### src/rtl/handshake_receiver_if.sv
// Bus bundle between the two send/ack senders, the receiver and the merged output consumer.
interface handshake_receiver_if #(
  parameter int DATA_W = 16,
  parameter int CNT_W  = 3
);
  logic [DATA_W-1:0] data1, data2, out_data;
  logic              send1, ack1, send2, ack2;
  logic              out_src, out_valid, out_ready;
  logic [CNT_W-1:0]  cnt1, cnt2;

  modport master (
    output data1, send1, data2, send2, out_ready,
    input  ack1, ack2, out_data, out_src, out_valid, cnt1, cnt2
  );
  modport slave (
    input  data1, send1, data2, send2, out_ready,
    output ack1, ack2, out_data, out_src, out_valid, cnt1, cnt2
  );
endinterface

### src/rtl/handshake_receiver.sv
// Two four-phase send/ack receivers, each with its own FIFO, merged round-robin
// into one tagged valid/ready stream.
module handshake_receiver_chan #(
  parameter int DATA_W     = 16,
  parameter int FIFO_DEPTH = 4,
  parameter int CNT_W      = $clog2(FIFO_DEPTH) + 1
) (
  input  logic              clk,
  input  logic              rst_n,
  input  logic [DATA_W-1:0] data,
  input  logic              send,
  input  logic              pop,
  output logic              ack,
  output logic [DATA_W-1:0] head,
  output logic              empty,
  output logic [CNT_W-1:0]  cnt
);
   localparam int AW = $clog2(FIFO_DEPTH);
   typedef enum logic {IDLE, ACK} state_t;

   state_t                             state;
   logic [FIFO_DEPTH-1:0][DATA_W-1:0]  mem;
   logic [AW-1:0]                      wp, rp;
   logic                               full, push;

   // full looks at the pre-edge count, so a same-edge pop never frees a slot
   assign full  = (cnt == CNT_W'(FIFO_DEPTH));
   assign empty = (cnt == '0);
   assign push  = (state == IDLE) && send && !full;
   assign head  = mem[rp];

   always_ff @(posedge clk or negedge rst_n) begin
      if (!rst_n) begin
         state <= IDLE;
         ack   <= 1'b0;
         wp    <= '0;
         rp    <= '0;
         cnt   <= '0;
      end else begin
         case (state)
            IDLE: if (push) begin
               state <= ACK;
               ack   <= 1'b1;
            end
            ACK: if (!send) begin
               state <= IDLE;
               ack   <= 1'b0;
            end
            default: begin
               state <= IDLE;
               ack   <= 1'b0;
            end
         endcase
         if (push) wp <= wp + AW'(1);
         if (pop)  rp <= rp + AW'(1);
         cnt <= cnt + CNT_W'(push) - CNT_W'(pop);
      end
   end

   always_ff @(posedge clk) begin
      if (push) mem[wp] <= data;
   end
endmodule

module handshake_receiver #(
  parameter int DATA_W     = 16,
  parameter int FIFO_DEPTH = 4,
  parameter int CNT_W      = $clog2(FIFO_DEPTH) + 1
) (
  input logic                 clk,
  input logic                 rst_n,
  handshake_receiver_if.slave bus
);
   localparam int NUM_CH = 2;

   logic [NUM_CH-1:0][DATA_W-1:0] din, head;
   logic [NUM_CH-1:0][CNT_W-1:0]  cnt;
   logic [NUM_CH-1:0]             send, ack, empty, pop;
   logic                          prio, load, sel;
   logic                          out_valid_q, out_src_q;
   logic [DATA_W-1:0]             out_data_q;

   assign din  = {bus.data2, bus.data1};
   assign send = {bus.send2, bus.send1};

   for (genvar c = 0; c < NUM_CH; c++) begin : g_ch
      handshake_receiver_chan #(
        .DATA_W(DATA_W), .FIFO_DEPTH(FIFO_DEPTH), .CNT_W(CNT_W)
      ) u_ch (
        .clk(clk), .rst_n(rst_n), .data(din[c]), .send(send[c]), .pop(pop[c]),
        .ack(ack[c]), .head(head[c]), .empty(empty[c]), .cnt(cnt[c])
      );
   end

   // prio only matters when both heads compete; otherwise take whichever is non-empty
   assign load   = (!out_valid_q || bus.out_ready) && !(&empty);
   assign sel    = (!empty[0] && !empty[1]) ? prio : empty[0];
   assign pop[0] = load && !sel;
   assign pop[1] = load && sel;

   always_ff @(posedge clk or negedge rst_n) begin
      if (!rst_n) begin
         out_valid_q <= 1'b0;
         out_src_q   <= 1'b0;
         out_data_q  <= '0;
         prio        <= 1'b0;
      end else if (load) begin
         out_valid_q <= 1'b1;
         out_src_q   <= sel;
         out_data_q  <= head[sel];
         prio        <= !sel;
      end else if (out_valid_q && bus.out_ready) begin
         out_valid_q <= 1'b0;
      end
   end

   assign bus.ack1      = ack[0];
   assign bus.ack2      = ack[1];
   assign bus.cnt1      = cnt[0];
   assign bus.cnt2      = cnt[1];
   assign bus.out_valid = out_valid_q;
   assign bus.out_src   = out_src_q;
   assign bus.out_data  = out_data_q;
endmodule
### src/flat_wrapper.sv
// flat-port wrapper written by rule: the top's interface ports become plain ports
module handshake_receiver_flat 
#(
  parameter int DATA_W     = 16,
  parameter int FIFO_DEPTH = 4,
  parameter int CNT_W      = $clog2(FIFO_DEPTH) + 1
)
  (clk, rst_n, bus_data1, bus_send1, bus_data2, bus_send2, bus_out_ready, bus_ack1, bus_ack2, bus_out_data, bus_out_src, bus_out_valid, bus_cnt1, bus_cnt2);
  handshake_receiver_if #(.DATA_W(DATA_W), .CNT_W(CNT_W)) bus_i ();
  input logic clk;
  input logic rst_n;
  input wire logic [$bits(bus_i.data1)-1:0] bus_data1;
  input wire logic [$bits(bus_i.send1)-1:0] bus_send1;
  input wire logic [$bits(bus_i.data2)-1:0] bus_data2;
  input wire logic [$bits(bus_i.send2)-1:0] bus_send2;
  input wire logic [$bits(bus_i.out_ready)-1:0] bus_out_ready;
  output wire logic [$bits(bus_i.ack1)-1:0] bus_ack1;
  output wire logic [$bits(bus_i.ack2)-1:0] bus_ack2;
  output wire logic [$bits(bus_i.out_data)-1:0] bus_out_data;
  output wire logic [$bits(bus_i.out_src)-1:0] bus_out_src;
  output wire logic [$bits(bus_i.out_valid)-1:0] bus_out_valid;
  output wire logic [$bits(bus_i.cnt1)-1:0] bus_cnt1;
  output wire logic [$bits(bus_i.cnt2)-1:0] bus_cnt2;
  assign bus_i.data1 = bus_data1;
  assign bus_i.send1 = bus_send1;
  assign bus_i.data2 = bus_data2;
  assign bus_i.send2 = bus_send2;
  assign bus_i.out_ready = bus_out_ready;
  assign bus_ack1 = bus_i.ack1;
  assign bus_ack2 = bus_i.ack2;
  assign bus_out_data = bus_i.out_data;
  assign bus_out_src = bus_i.out_src;
  assign bus_out_valid = bus_i.out_valid;
  assign bus_cnt1 = bus_i.cnt1;
  assign bus_cnt2 = bus_i.cnt2;
  handshake_receiver #(.DATA_W(DATA_W), .FIFO_DEPTH(FIFO_DEPTH), .CNT_W(CNT_W)) u_core (.clk(clk), .rst_n(rst_n), .bus(bus_i));
endmodule
### config.mk
export PLATFORM = asap7
export DESIGN_NAME = handshake_receiver_flat
export DESIGN_NICKNAME = d
export VERILOG_FILES = /design/src/rtl/handshake_receiver_if.sv /design/src/rtl/handshake_receiver.sv /design/src/flat_wrapper.sv
export SDC_FILE = /design/constraint.sdc
export NUM_CORES = 1
export LEC_CHECK = 0
export BUFFER_PORTS_ARGS = -buffer_cell BUFx4_ASAP7_75t_R
export CORE_ASPECT_RATIO = 0.7
export CORE_MARGIN = 1
export CORE_UTILIZATION = 55
export CORNER = TC
export DETAILED_ROUTE_END_ITERATION = 7
export GPL_TIMING_DRIVEN = 0
export HOLD_SLACK_MARGIN = 10.0
export PLACE_DENSITY_LB_ADDON = 0.1
export REMOVE_ABC_BUFFERS = 1
export SETUP_SLACK_MARGIN = 10.0
export SYNTH_ARGS = -nofsm -noshare
export SYNTH_HDL_FRONTEND = slang
export SYNTH_SLANG_ARGS = --single-unit
### constraint.sdc
# times in ps, capacitances in fF
create_clock -name clk -period 800 [get_ports clk]
set_clock_uncertainty 20 [all_clocks]
set_input_delay 40 -clock clk [delete_from_list [all_inputs] [get_ports clk]]
set_output_delay 40 -clock clk [all_outputs]
set_load 0.5 [all_outputs]
==> run_results.csv, run 1 <==
group,metric,value,unit
outcome,outcome,"completed",
worst_setup_path,r2r_start,"u_core.g_ch[1].u_ch.cnt[1]",
synth,synthFlopType,"DFFHQNx1",
synth,yosys_warnings,1,
global_route,grt_use_total,9.919,%
global_route,grt_max_degree,38,
synth,synth_top_area_cell,"DFFHQNx1",
clock_tree,cts_setup_buffers,0,
synth,postSynthCellCount,800,
timing,setup_tns,0,ps
floorplan,die_w,18.84,µm
clock_tree,clk_path_buf_depth,2,
route,wl_m4,153,µm
worst_setup_path,rrSetupSlack,400,ps
worst_setup_path,startpoint,"u_core.g_ch[1].u_ch.cnt[1]",
placement,post-dp-hpwl,1316,µm
clock_tree,numCtsBuffers,17,
clock_tree,cts_htree_levels,4,
worst_setup_path,arrival,445,ps
timing,fin_crit,400.2,ps
run,drv_cap,0,
final_layout,antenna_cells,0,
clock_tree,clk_pin_slew_worst_paths,16,ps
placement,post-place-ws,391.5,ps
floorplan,io_pins,63,
synth,synth_common_cells,"150 x AO21x1, 128 x DFFHQNx1, 114 x NOR2x1, 86 x INVx1, 53 x NAND2x1",
clock_tree,cts_num_sinks,165,
synth,avgSynthCellArea,0.1365,µm²
clock_tree,cts-hold-fix-buffers,140,
clock_tree,ctsResizeCount,0,
power_and_ir_drop,leakagePower,103.5,nW
floorplan,initial_core_util,56.00,%
floorplan,fp.dieH,13.79,µm
placement,gp_congestion,0.5410,
clock_tree,clock_latency,86,ps
timing,relSlewSlack,45.12,%
worst_setup_path,cp-end-kind,"flip-flop",
synth,yosysSeqAreaShare,47.03,%
worst_setup_path,reg2reg_to,"u_core.g_ch[1].u_ch.cnt[2]",
route,drt_iter0_markers,190,
final_layout,final.fill_count,987,
route,wl_m3,1013,µm
route,vias_per_cell,6.809,
worst_setup_path,crit_type,"reg2reg",
timing,worst_slack,399.8,ps
worst_setup_path,reg2reg_depth,7,
route,wl_per_cell,1.850,µm
final_layout,layout.nets,1050,
timing,slew_violations,0,
global_route,globalRouteOverflowTotal,0,
timing,hold_viol_final,0,
synth,netlist_area,109.2,µm²
route,wl_m2,846,µm
route,num_vias,7565,
route,ant_nets,0,
worst_setup_path,required,845,ps
timing,max_freq,2499,MHz
route,remaining_drc_errors,0,
global_route,grt_pass1_vias,7370,
synth,ys_ff_latch,165,
power_and_ir_drop,power_density,10760,nW/µm²
synth,yosys.area.top_type_share,34.18,%
synth,async_flop_share,22.42,%
timing,holdWs,14.14,ps
floorplan,row_count,43,
global_route,grt_pass1_wl,3409,µm
final_layout,syn_to_final_growth,21.10,%
timing,tightest_slew,175.6,ps
worst_setup_path,cp-endpoint,"u_core.g_ch[1].u_ch.cnt[2]",
power_and_ir_drop,ir_drop,4.112,mV
final_layout,utilization,67.82,%
worst_hold_path,hold_path.class,"in2async",
timing,finalSetupViolations,0,
clock_tree,cts_tree,"built",
synth,synth.top_cells.by_area,"DFFHQNx1 34%, DFFASRHQNx1 13%, AO21x1 12%, NOR2x1 9.1%, NAND2x1 4.2%",
synth,synth.distinct_cells,33,
placement,io_buffers,62,
timing,final.period_utilization,50.03,%
floorplan,core_region_area,195.0,µm²
timing,rsz0062_at_grt,"false",
clock_tree,clock-root-buffer,"BUFx4",
worst_setup_path,startpoint_type,"flip-flop",
floorplan,dieArea,259.8,µm²
route,dr.pass1.iters,4,
worst_setup_path,crit_fanout,24,
synth,yosysMostFrequentCell,"AO21x1",
final_layout,drive_gt1_share,36.78,%
route,wl,2055,µm
## per-layer routing
| metal | track usage, % | up-vias | share of wire [%] |
|---|---|---|---|
| M5 | 2.232 | 0 | 2.0 |
| M2 | 22.97 | 4156 | 41 |
| M6 | 0 | 0 | 0 |
| M3 | 20.27 | 332 | 49 |
| M7 | 0 | - | 0 |
| M1 | - | 3036 | - |
| M4 | 2.803 | 41 | 7.4 |
## where the power goes
part	internal, W	switching, W
sequential	0.000464	0.000105
combinational	0.000364	0.000264
clock	0.000130	0.0000958
total	0.000957	0.000465
## worst min-delay path by stage
stage                                 endpoint  slack (ps)  cells past startpoint
floorplan               u_core.bus.out_data[0]          -1                      0
global placement       u_core.g_ch[1].u_ch.ack          39                      1
detailed placement  u_core.g_ch[1].u_ch.cnt[1]          40                      1
CTS                  u_core.g_ch[1].u_ch.state          14                      5
global route        u_core.g_ch[0].u_ch.mem[0]          13                      5
finish                 u_core.g_ch[1].u_ch.ack          14                      4
## critical path, cell delays in order (launching register included)
cell         delay (ps)
DFFASRHQNx1          82
NAND2x1              32
OA211x2              78
XNOR2x1              45
NOR2x1               22
FAx1                 27
XNOR2x2              43
XNOR2x2              29
## cells by family after synthesis
family | after synthesis | synth area share, %
xor+xnor | 14 | 2.083
buf+inv | 142 | 7.958
simple gates | 222 | 19.04
compound gates | 255 | 23.66
other cells | 1 | 0.04006
fa+ha+maj | 1 | 0.1869
flops | 165 | 47.03
## state kept, by name (all words and copies together) (netlist names)
name,flops
u_core.bus.out_data,16
u_core.g_ch.u_ch.wp,4
u_core.g_ch.u_ch.ack,2
u_core.bus.out_valid,1
u_core.g_ch.u_ch.mem,128
u_core.g_ch.u_ch.cnt,6
u_core.prio,1
u_core.g_ch.u_ch.rp,4
u_core.bus.out_src,1
u_core.g_ch.u_ch.state,2
## placed cells by master (no fill, tap or decap), drive strengths merged
master and n:
AND2 5, AND3 9, AND4 15, AO21 163, AO222 16, BUF 237
DFFASRHQN 37, DFFHQN 128, FA 1, INV 94, NAND2 54, NAND3 3
NOR2 114, OA21 23, OA211 35, OA22 1, OAI21 16, OAI22 1
OR2 19, OR3 1, OR4 2, TIEHI 37, XNOR2 14
## final cells by class
cell class / count / area [µm²] / area share (%)
Timing Repair Buffer: 211 / 18.20 / 13.76
Multi-Input combinational cell: 492 / 49.11 / 37.14
Sequential cell: 165 / 51.35 / 38.84
Clock inverter: 6 / 0.6124 / 0.4631
Tie cell: 37 / 1.618 / 1.224
Tap cell: 86 / 2.508 / 1.897
Clock buffer: 26 / 4.957 / 3.749
Inverter: 88 / 3.878 / 2.933
## metrics by stage
step | instances | area (µm²) | total power, W
floorplan | 782 | 106.0 | 0.001047
global placement | 930 | 114.8 | 0.001142
detailed placement | 937 | 116.1 | 0.001162
CTS | 1109 | 131.9 | 0.001421
global route | 1111 | 132.2 | 0.001470
finish | 1111 | 132.2 | 0.001422
No activity file was read; power rests on OpenSTA's default activity.
==> inputs of run 2 (changes only) <==
Settings changed: CORE_UTILIZATION 55 to 54.
Clock period 800 ps to 350 ps, I/O delays scaled along.
==> run_results.csv, run 2 (synthesis gave the netlist of run 1 again) <==
group,metric,value,unit
outcome,outcome,"completed",
timing,hold_viol_final,0,
final_layout,antenna_cells,0,
placement,gp_congestion,0.5404,
floorplan,dieArea,264.0,µm²
final_layout,layout.nets,1091,
final_layout,largest_register_ffs,128,
worst_setup_path,arrival,381,ps
worst_setup_path,worstSetupPathDepth,8,
power_and_ir_drop,switchingPower,0.001089,W
timing,final.period_utilization,95.81,%
final_layout,syn_to_final_growth,25.29,%
timing,fin_crit,335.3,ps
power_and_ir_drop,power.share.clock,18.0,%
worst_setup_path,timing.critical_path.buf_inv,0,
worst_setup_path,reg2reg_depth,8,
placement,placed_area,116.0,µm²
worst_setup_path,crit_path_frequent_cell,"XNOR2x2",
placement,io_buffers,62,
timing,slew_violations,0,
route,remaining_drc_errors,0,
clock_tree,numCtsBuffers,17,
floorplan,initial_core_util,55.47,%
power_and_ir_drop,swShare,32.24,%
worst_setup_path,critPathTopFamily,"XOR/XNOR gates",
clock_tree,cts_num_sinks,165,
placement,post-dp-hpwl,1338,µm
worst_setup_path,required,395,ps
worst_setup_path,cp-endpoint,"u_core.g_ch[1].u_ch.cnt[2]",
worst_setup_path,crit_fanout,3,
worst_setup_path,crit_type,"reg2reg",
clock_tree,clk_pin_slew_worst_paths,18,ps
timing,tightest_slew,177.8,ps
clock_tree,cts_htree_levels,4,
global_route,globalRouteOverflowTotal,0,
power_and_ir_drop,power_density,24680,nW/µm²
final_layout,final_cell_mix,"166 x BUFx2, 150 x AO21x1, 128 x DFFHQNx1, 114 x NOR2x1, 82 x INVx1",
final_layout,drive_gt1_share,39.68,%
timing,max_freq,2982,MHz
route,vias_per_cell,6.964,
worst_setup_path,rrSetupSlack,15,ps
floorplan,core_region_area,196.9,µm²
timing,setup_tns,0,ps
global_route,grt_use_total,10.73,%
worst_setup_path,slowest_stage,"DFFASRHQNx1",
worst_hold_path,hold_path.class,"in2reg",
timing,relSlewSlack,44.42,%
worst_setup_path,cpPeakStageDelay,65,ps
floorplan,die_w,19.00,µm
power_and_ir_drop,leakagePower,108.6,nW
timing,rsz0062_at_grt,"true",
run,drv_cap,0,
route,num_vias,8023,
clock_tree,cts_tree,"built",
worst_setup_path,startpoint,"u_core.g_ch[1].u_ch.cnt[1]",
global_route,grt_pass1_wl,3667,µm
final_layout,utilization,69.49,%
power_and_ir_drop,p_int,0.002287,W
power_and_ir_drop,power_frac_comb,44.3,%
route,wl,2272,µm
worst_setup_path,cp-end-kind,"flip-flop",
placement,dpl.cell_count,937,
route,dr.pass1.iters,3,
clock_tree,clk_path_buf_depth,2,
timing,holdWs,11.69,ps
clock_tree,clock_latency,87,ps
worst_setup_path,startpoint_type,"flip-flop",
clock_tree,clock-root-buffer,"BUFx4",
global_route,grt_max_degree,38,
final_layout,layout_commonest_cell,"BUFx2",
power_and_ir_drop,power_frac_seq,37.7,%
route,drt_iter0_markers,197,
final_layout,stdcell_count,1152,
timing,finalSetupViolations,0,
final_layout,stdcell_area,136.8,µm²
route,ant_nets,0,
floorplan,row_count,43,
worst_setup_path,reg2reg_to,"u_core.g_ch[1].u_ch.cnt[2]",
power_and_ir_drop,ir_drop,9.092,mV
route,wl_per_cell,1.972,µm
worst_setup_path,r2r_start,"u_core.g_ch[1].u_ch.cnt[1]",
worst_setup_path,crit_path_cell_trace,"NAND2x1 > OR2x2 > OA211x2 > XNOR2x1 > NOR2x1 > FAx1 > XNOR2x2 > XNOR2x2",
global_route,grt_pass1_vias,7543,
final_layout,largest-register,"u_core.g_ch.u_ch.mem",
floorplan,io_pins,63,
floorplan,fp.dieH,13.90,µm
[run 2: layout make-up]
type                       count  area [µm²]
clock buffer                  28       6.371
clock inverter                 4      0.3937
fill                         948       60.06
inverter                      88       3.937
multi-input combinational    495       49.75
sequential                   165       51.35
tap                           86       2.508
tie                           37       1.618
timing repair buffer         249       20.88
[run 2: routing by layer]
layer	part of all wire, %	GRT usage [%]	routed length, µm
M2	39	25.97	891
M3	48	21.37	1092
M4	11	2.703	240
M5	2.1	2.396	47
M6	0	0	0
M7	0	0	0
[run 2: worst min-delay path, stage by stage]
cell and delay [ps]:
BUFx2 15, BUFx2 17, BUFx2 17, BUFx4 24
BUFx2 21, AO21x1 21
[run 2: power by group through the flow]
stage	Clock (W)	Sequential, W	Combinational (W)
finish	0.000608	0.00127	0.00150
detailed placement	0	0.00132	0.00134
global placement	0	0.00136	0.00124
floorplan	0	0.00133	0.00106
CTS	0.000610	0.00127	0.00148
global route	0.000626	0.00129	0.00157
[run 2: worst min-delay path by stage]
stage / cells past startpoint / endpoint / start
CTS: 6 / u_core.g_ch[0].u_ch.mem[25] / bus_data1[9]
global route: 6 / u_core.g_ch[0].u_ch.mem[25] / bus_data1[9]
detailed placement: 1 / u_core.g_ch[1].u_ch.ack / rst_n
finish: 6 / u_core.g_ch[0].u_ch.mem[25] / bus_data1[9]
global placement: 1 / u_core.g_ch[1].u_ch.ack / rst_n
floorplan: 0 / u_core.bus.out_data[0] / rst_n
[run 2: timing repair]
action                                 4_1_cts  5_1_grt
setup endpoints to repair                   83       31
gates cloned                                 3        0
setup buffers                               14        2
endpoints found under the hold margin      175        4
hold buffers                               161        3
pin swaps                                    3        6
gates resized for setup                      5        2
[run 2: stage by stage]
stage                     total power, W  setup WS [ps]
after floorplan                 0.002392         -76.68
after global placement          0.002604         -139.9
after detailed placement        0.002657         -62.51
after CTS                       0.003365          11.22
after global routing            0.003483          6.982
final                           0.003376          14.67
==> inputs of run 3 (changes only) <==
Settings changed: ABC_AREA from default to 1.
==> run_results.csv, run 3 <==
group,metric,value,unit
timing,slew_violations,0,
worst_setup_path,arrival,376,ps
synth,yosys_warnings,1,
power_and_ir_drop,power_density,23440,nW/µm²
synth,yosys.area.top_type_share,33.82,%
synth,postSynthCellCount,798,
worst_setup_path,startpoint_type,"flip-flop",
timing,rsz0062_at_grt,"true",
final_layout,multiInputGateArea,52.72,µm²
power_and_ir_drop,p_total,0.003212,W
route,drt_iter0_markers,132,
final_layout,layout_commonest_cell,"BUFx2",
floorplan,io_pins,63,
final_layout,layout.nets,1083,
synth,synth_common_cells,"147 x AO21x1, 128 x DFFHQNx1, 107 x NAND2x1, 101 x NOR2x1, 51 x INVx1",
synth,yosysMostFrequentCell,"AO21x1",
power_and_ir_drop,leakagePower,109.0,nW
floorplan,core_region_area,202.1,µm²
worst_setup_path,crit_fanout,4,
synth,synth.distinct_cells,31,
clock_tree,cts_tree,"built",
global_route,grt_use_total,10.48,%
clock_tree,numCtsBuffers,17,
placement,dpl.cell_count,940,
final_layout,stdcell_count,1144,
final_layout,antenna_cells,0,
synth,async_flop_share,22.42,%
synth,netlist_area,110.4,µm²
clock_tree,cts_num_sinks,165,
final_layout,final_cell_mix,"156 x BUFx2, 147 x AO21x1, 128 x DFFHQNx1, 105 x NAND2x1, 101 x NOR2x1",
synth,avgSynthCellArea,0.1383,µm²
clock_tree,clk_path_buf_depth,2,
synth,ys_ff_latch,165,
floorplan,die_w,19.09,µm
global_route,grt_max_degree,38,
route,wl_per_cell,1.917,µm
final_layout,final.fill_count,1008,
route,remaining_drc_errors,0,
timing,finalSetupViolations,0,
synth,synth.top_cells.by_area,"DFFHQNx1 34%, DFFASRHQNx1 13%, AO21x1 12%, NAND2x1 8.5%, NOR2x1 8.0%",
floorplan,fp.dieH,13.96,µm
clock_tree,cts_htree_levels,4,
worst_hold_path,hold_path.class,"in2reg",
route,num_vias,7826,
global_route,grtUsagem3,21.28,%
timing,hold_viol_final,0,
timing,tightest_slew,180.1,ps
global_route,top_usage_layer,"M2",
final_layout,syn_to_final_growth,24.17,%
global_route,m2_usage,24.86,%
final_layout,largest_register_ffs,128,
floorplan,initial_core_util,54.62,%
worst_setup_path,crit_type,"reg2reg",
outcome,outcome,"completed",
final_layout,drive_gt1_share,31.63,%
timing,fin_crit,332.0,ps
timing,max_freq,3012,MHz
synth,synthFlopType,"DFFHQNx1",
clock_tree,clock_latency,84,ps
worst_setup_path,cp-end-kind,"flip-flop",
floorplan,row_count,44,
timing,setup_tns,0,ps
route,vias_per_cell,6.841,
synth,yosysSeqAreaShare,46.53,%
global_route,grt_use_m4,2.705,%
placement,io_buffers,62,
clock_tree,clk_pin_slew_worst_paths,15,ps
timing,final.period_utilization,94.85,%
route,wl,2193,µm
power_and_ir_drop,ir_drop,6.358,mV
clock_tree,clock-root-buffer,"BUFx4",
route,dr.pass1.iters,3,
route,ant_nets,0,
global_route,grt_pass1_wl,3577,µm
placement,gp_congestion,0.5605,
final_layout,largest-register,"u_core.g_ch.u_ch.mem",
global_route,globalRouteOverflowTotal,0,
timing,relSlewSlack,43.72,%
run,drv_cap,0,
synth,synth_top_area_cell,"DFFHQNx1",
worst_setup_path,required,394,ps
floorplan,dieArea,266.5,µm²
final_layout,seqCellArea,51.35,µm²
placement,post-dp-hpwl,1382,µm
global_route,grt_pass1_vias,7487,
[run 3: worst paths after layout]
kind | cells after the start | slack (ps) | from | to
min in group asynchronous | 6 | 23 | rst_n | u_core.g_ch[1].u_ch.cnt[2]
setup reg to reg | 8 | 18 | u_core.g_ch[0].u_ch.cnt[2] | u_core.g_ch[1].u_ch.cnt[2]
setup / recovery | 8 | 18 | u_core.g_ch[0].u_ch.cnt[2] | u_core.g_ch[1].u_ch.cnt[2]
hold / removal | 8 | 13 | bus_out_ready | u_core.g_ch[0].u_ch.cnt[2]
hold reg to reg | 1 | 31 | u_core.g_ch[1].u_ch.mem[24] | u_core.g_ch[1].u_ch.mem[24]
max in group asynchronous | 6 | 235 | rst_n | u_core.bus.out_data[13]
[run 3: metrics by stage]
step | hold WS [ps] | setup WS (ps) | util [%] | cell area (µm²)
after global routing | 11.30 | 6.026 | 67.82 | 137.1
after floorplan | -23.66 | -149.2 | - | 107.4
final | 12.75 | 18.04 | 67.82 | 137.1
after CTS | 10.29 | 13.18 | 67.53 | 136.5
after global placement | 17.45 | -238.9 | 57.55 | 116.3
after detailed placement | 18.66 | -171.3 | 58.46 | 118.1
[run 3: logic make-up after synthesis]
kind of cell,after synthesis,share of synthesized area [%]
adder cells (fa/ha/maj),1,0.1849
flip-flops,165,46.53
other,1,0.03963
AO/OA/AOI/OAI,281,26.06
AND/OR/NAND/NOR,232,19.18
XOR/XNOR,12,1.744
buffers and inverters,106,6.262
[run 3: per-layer routing]
layer	wire length, µm	up-vias
M7	0	-
M6	0	0
M5	36	0
M4	185	46
M3	1080	386
M2	890	4311
M1	-	3083
[run 3: final cells by class]
type | instances | area share, %
clock inverter | 6 | 0.3617
tap | 88 | 1.872
sequential | 165 | 37.47
inverter | 53 | 1.787
multi-input combinational | 528 | 38.47
clock buffer | 24 | 3.383
tie | 37 | 1.181
timing repair buffer | 243 | 15.48
[run 3: power by group]
part | leakage [nW] | total (W) | internal [W] | switching [W]
clock network | 7.44 | 0.000487 | 0.000280 | 0.000207
logic | 65.6 | 0.00145 | 0.000725 | 0.000725
registers | 35.9 | 0.00128 | 0.00107 | 0.000209
total | 109 | 0.00321 | 0.00207 | 0.00114
[run 3: what timing repair did]
item,CTS,global route
hold endpoints to repair,174,1
pin swaps,4,1
setup buffers,15,4
setup endpoints to repair,111,47
cloned,2,0
resized for setup,12,2
hold buffers,152,1
[run 3: critical path: stages, from the launching register on]
cell and delay [ps]:
DFFASRHQNx1 78, INVx2 26, NOR2x1 20, AOI21x1 25
NOR2x2 23, XOR2x2 39, AND2x2 22, FAx1 19
XOR2x2 38
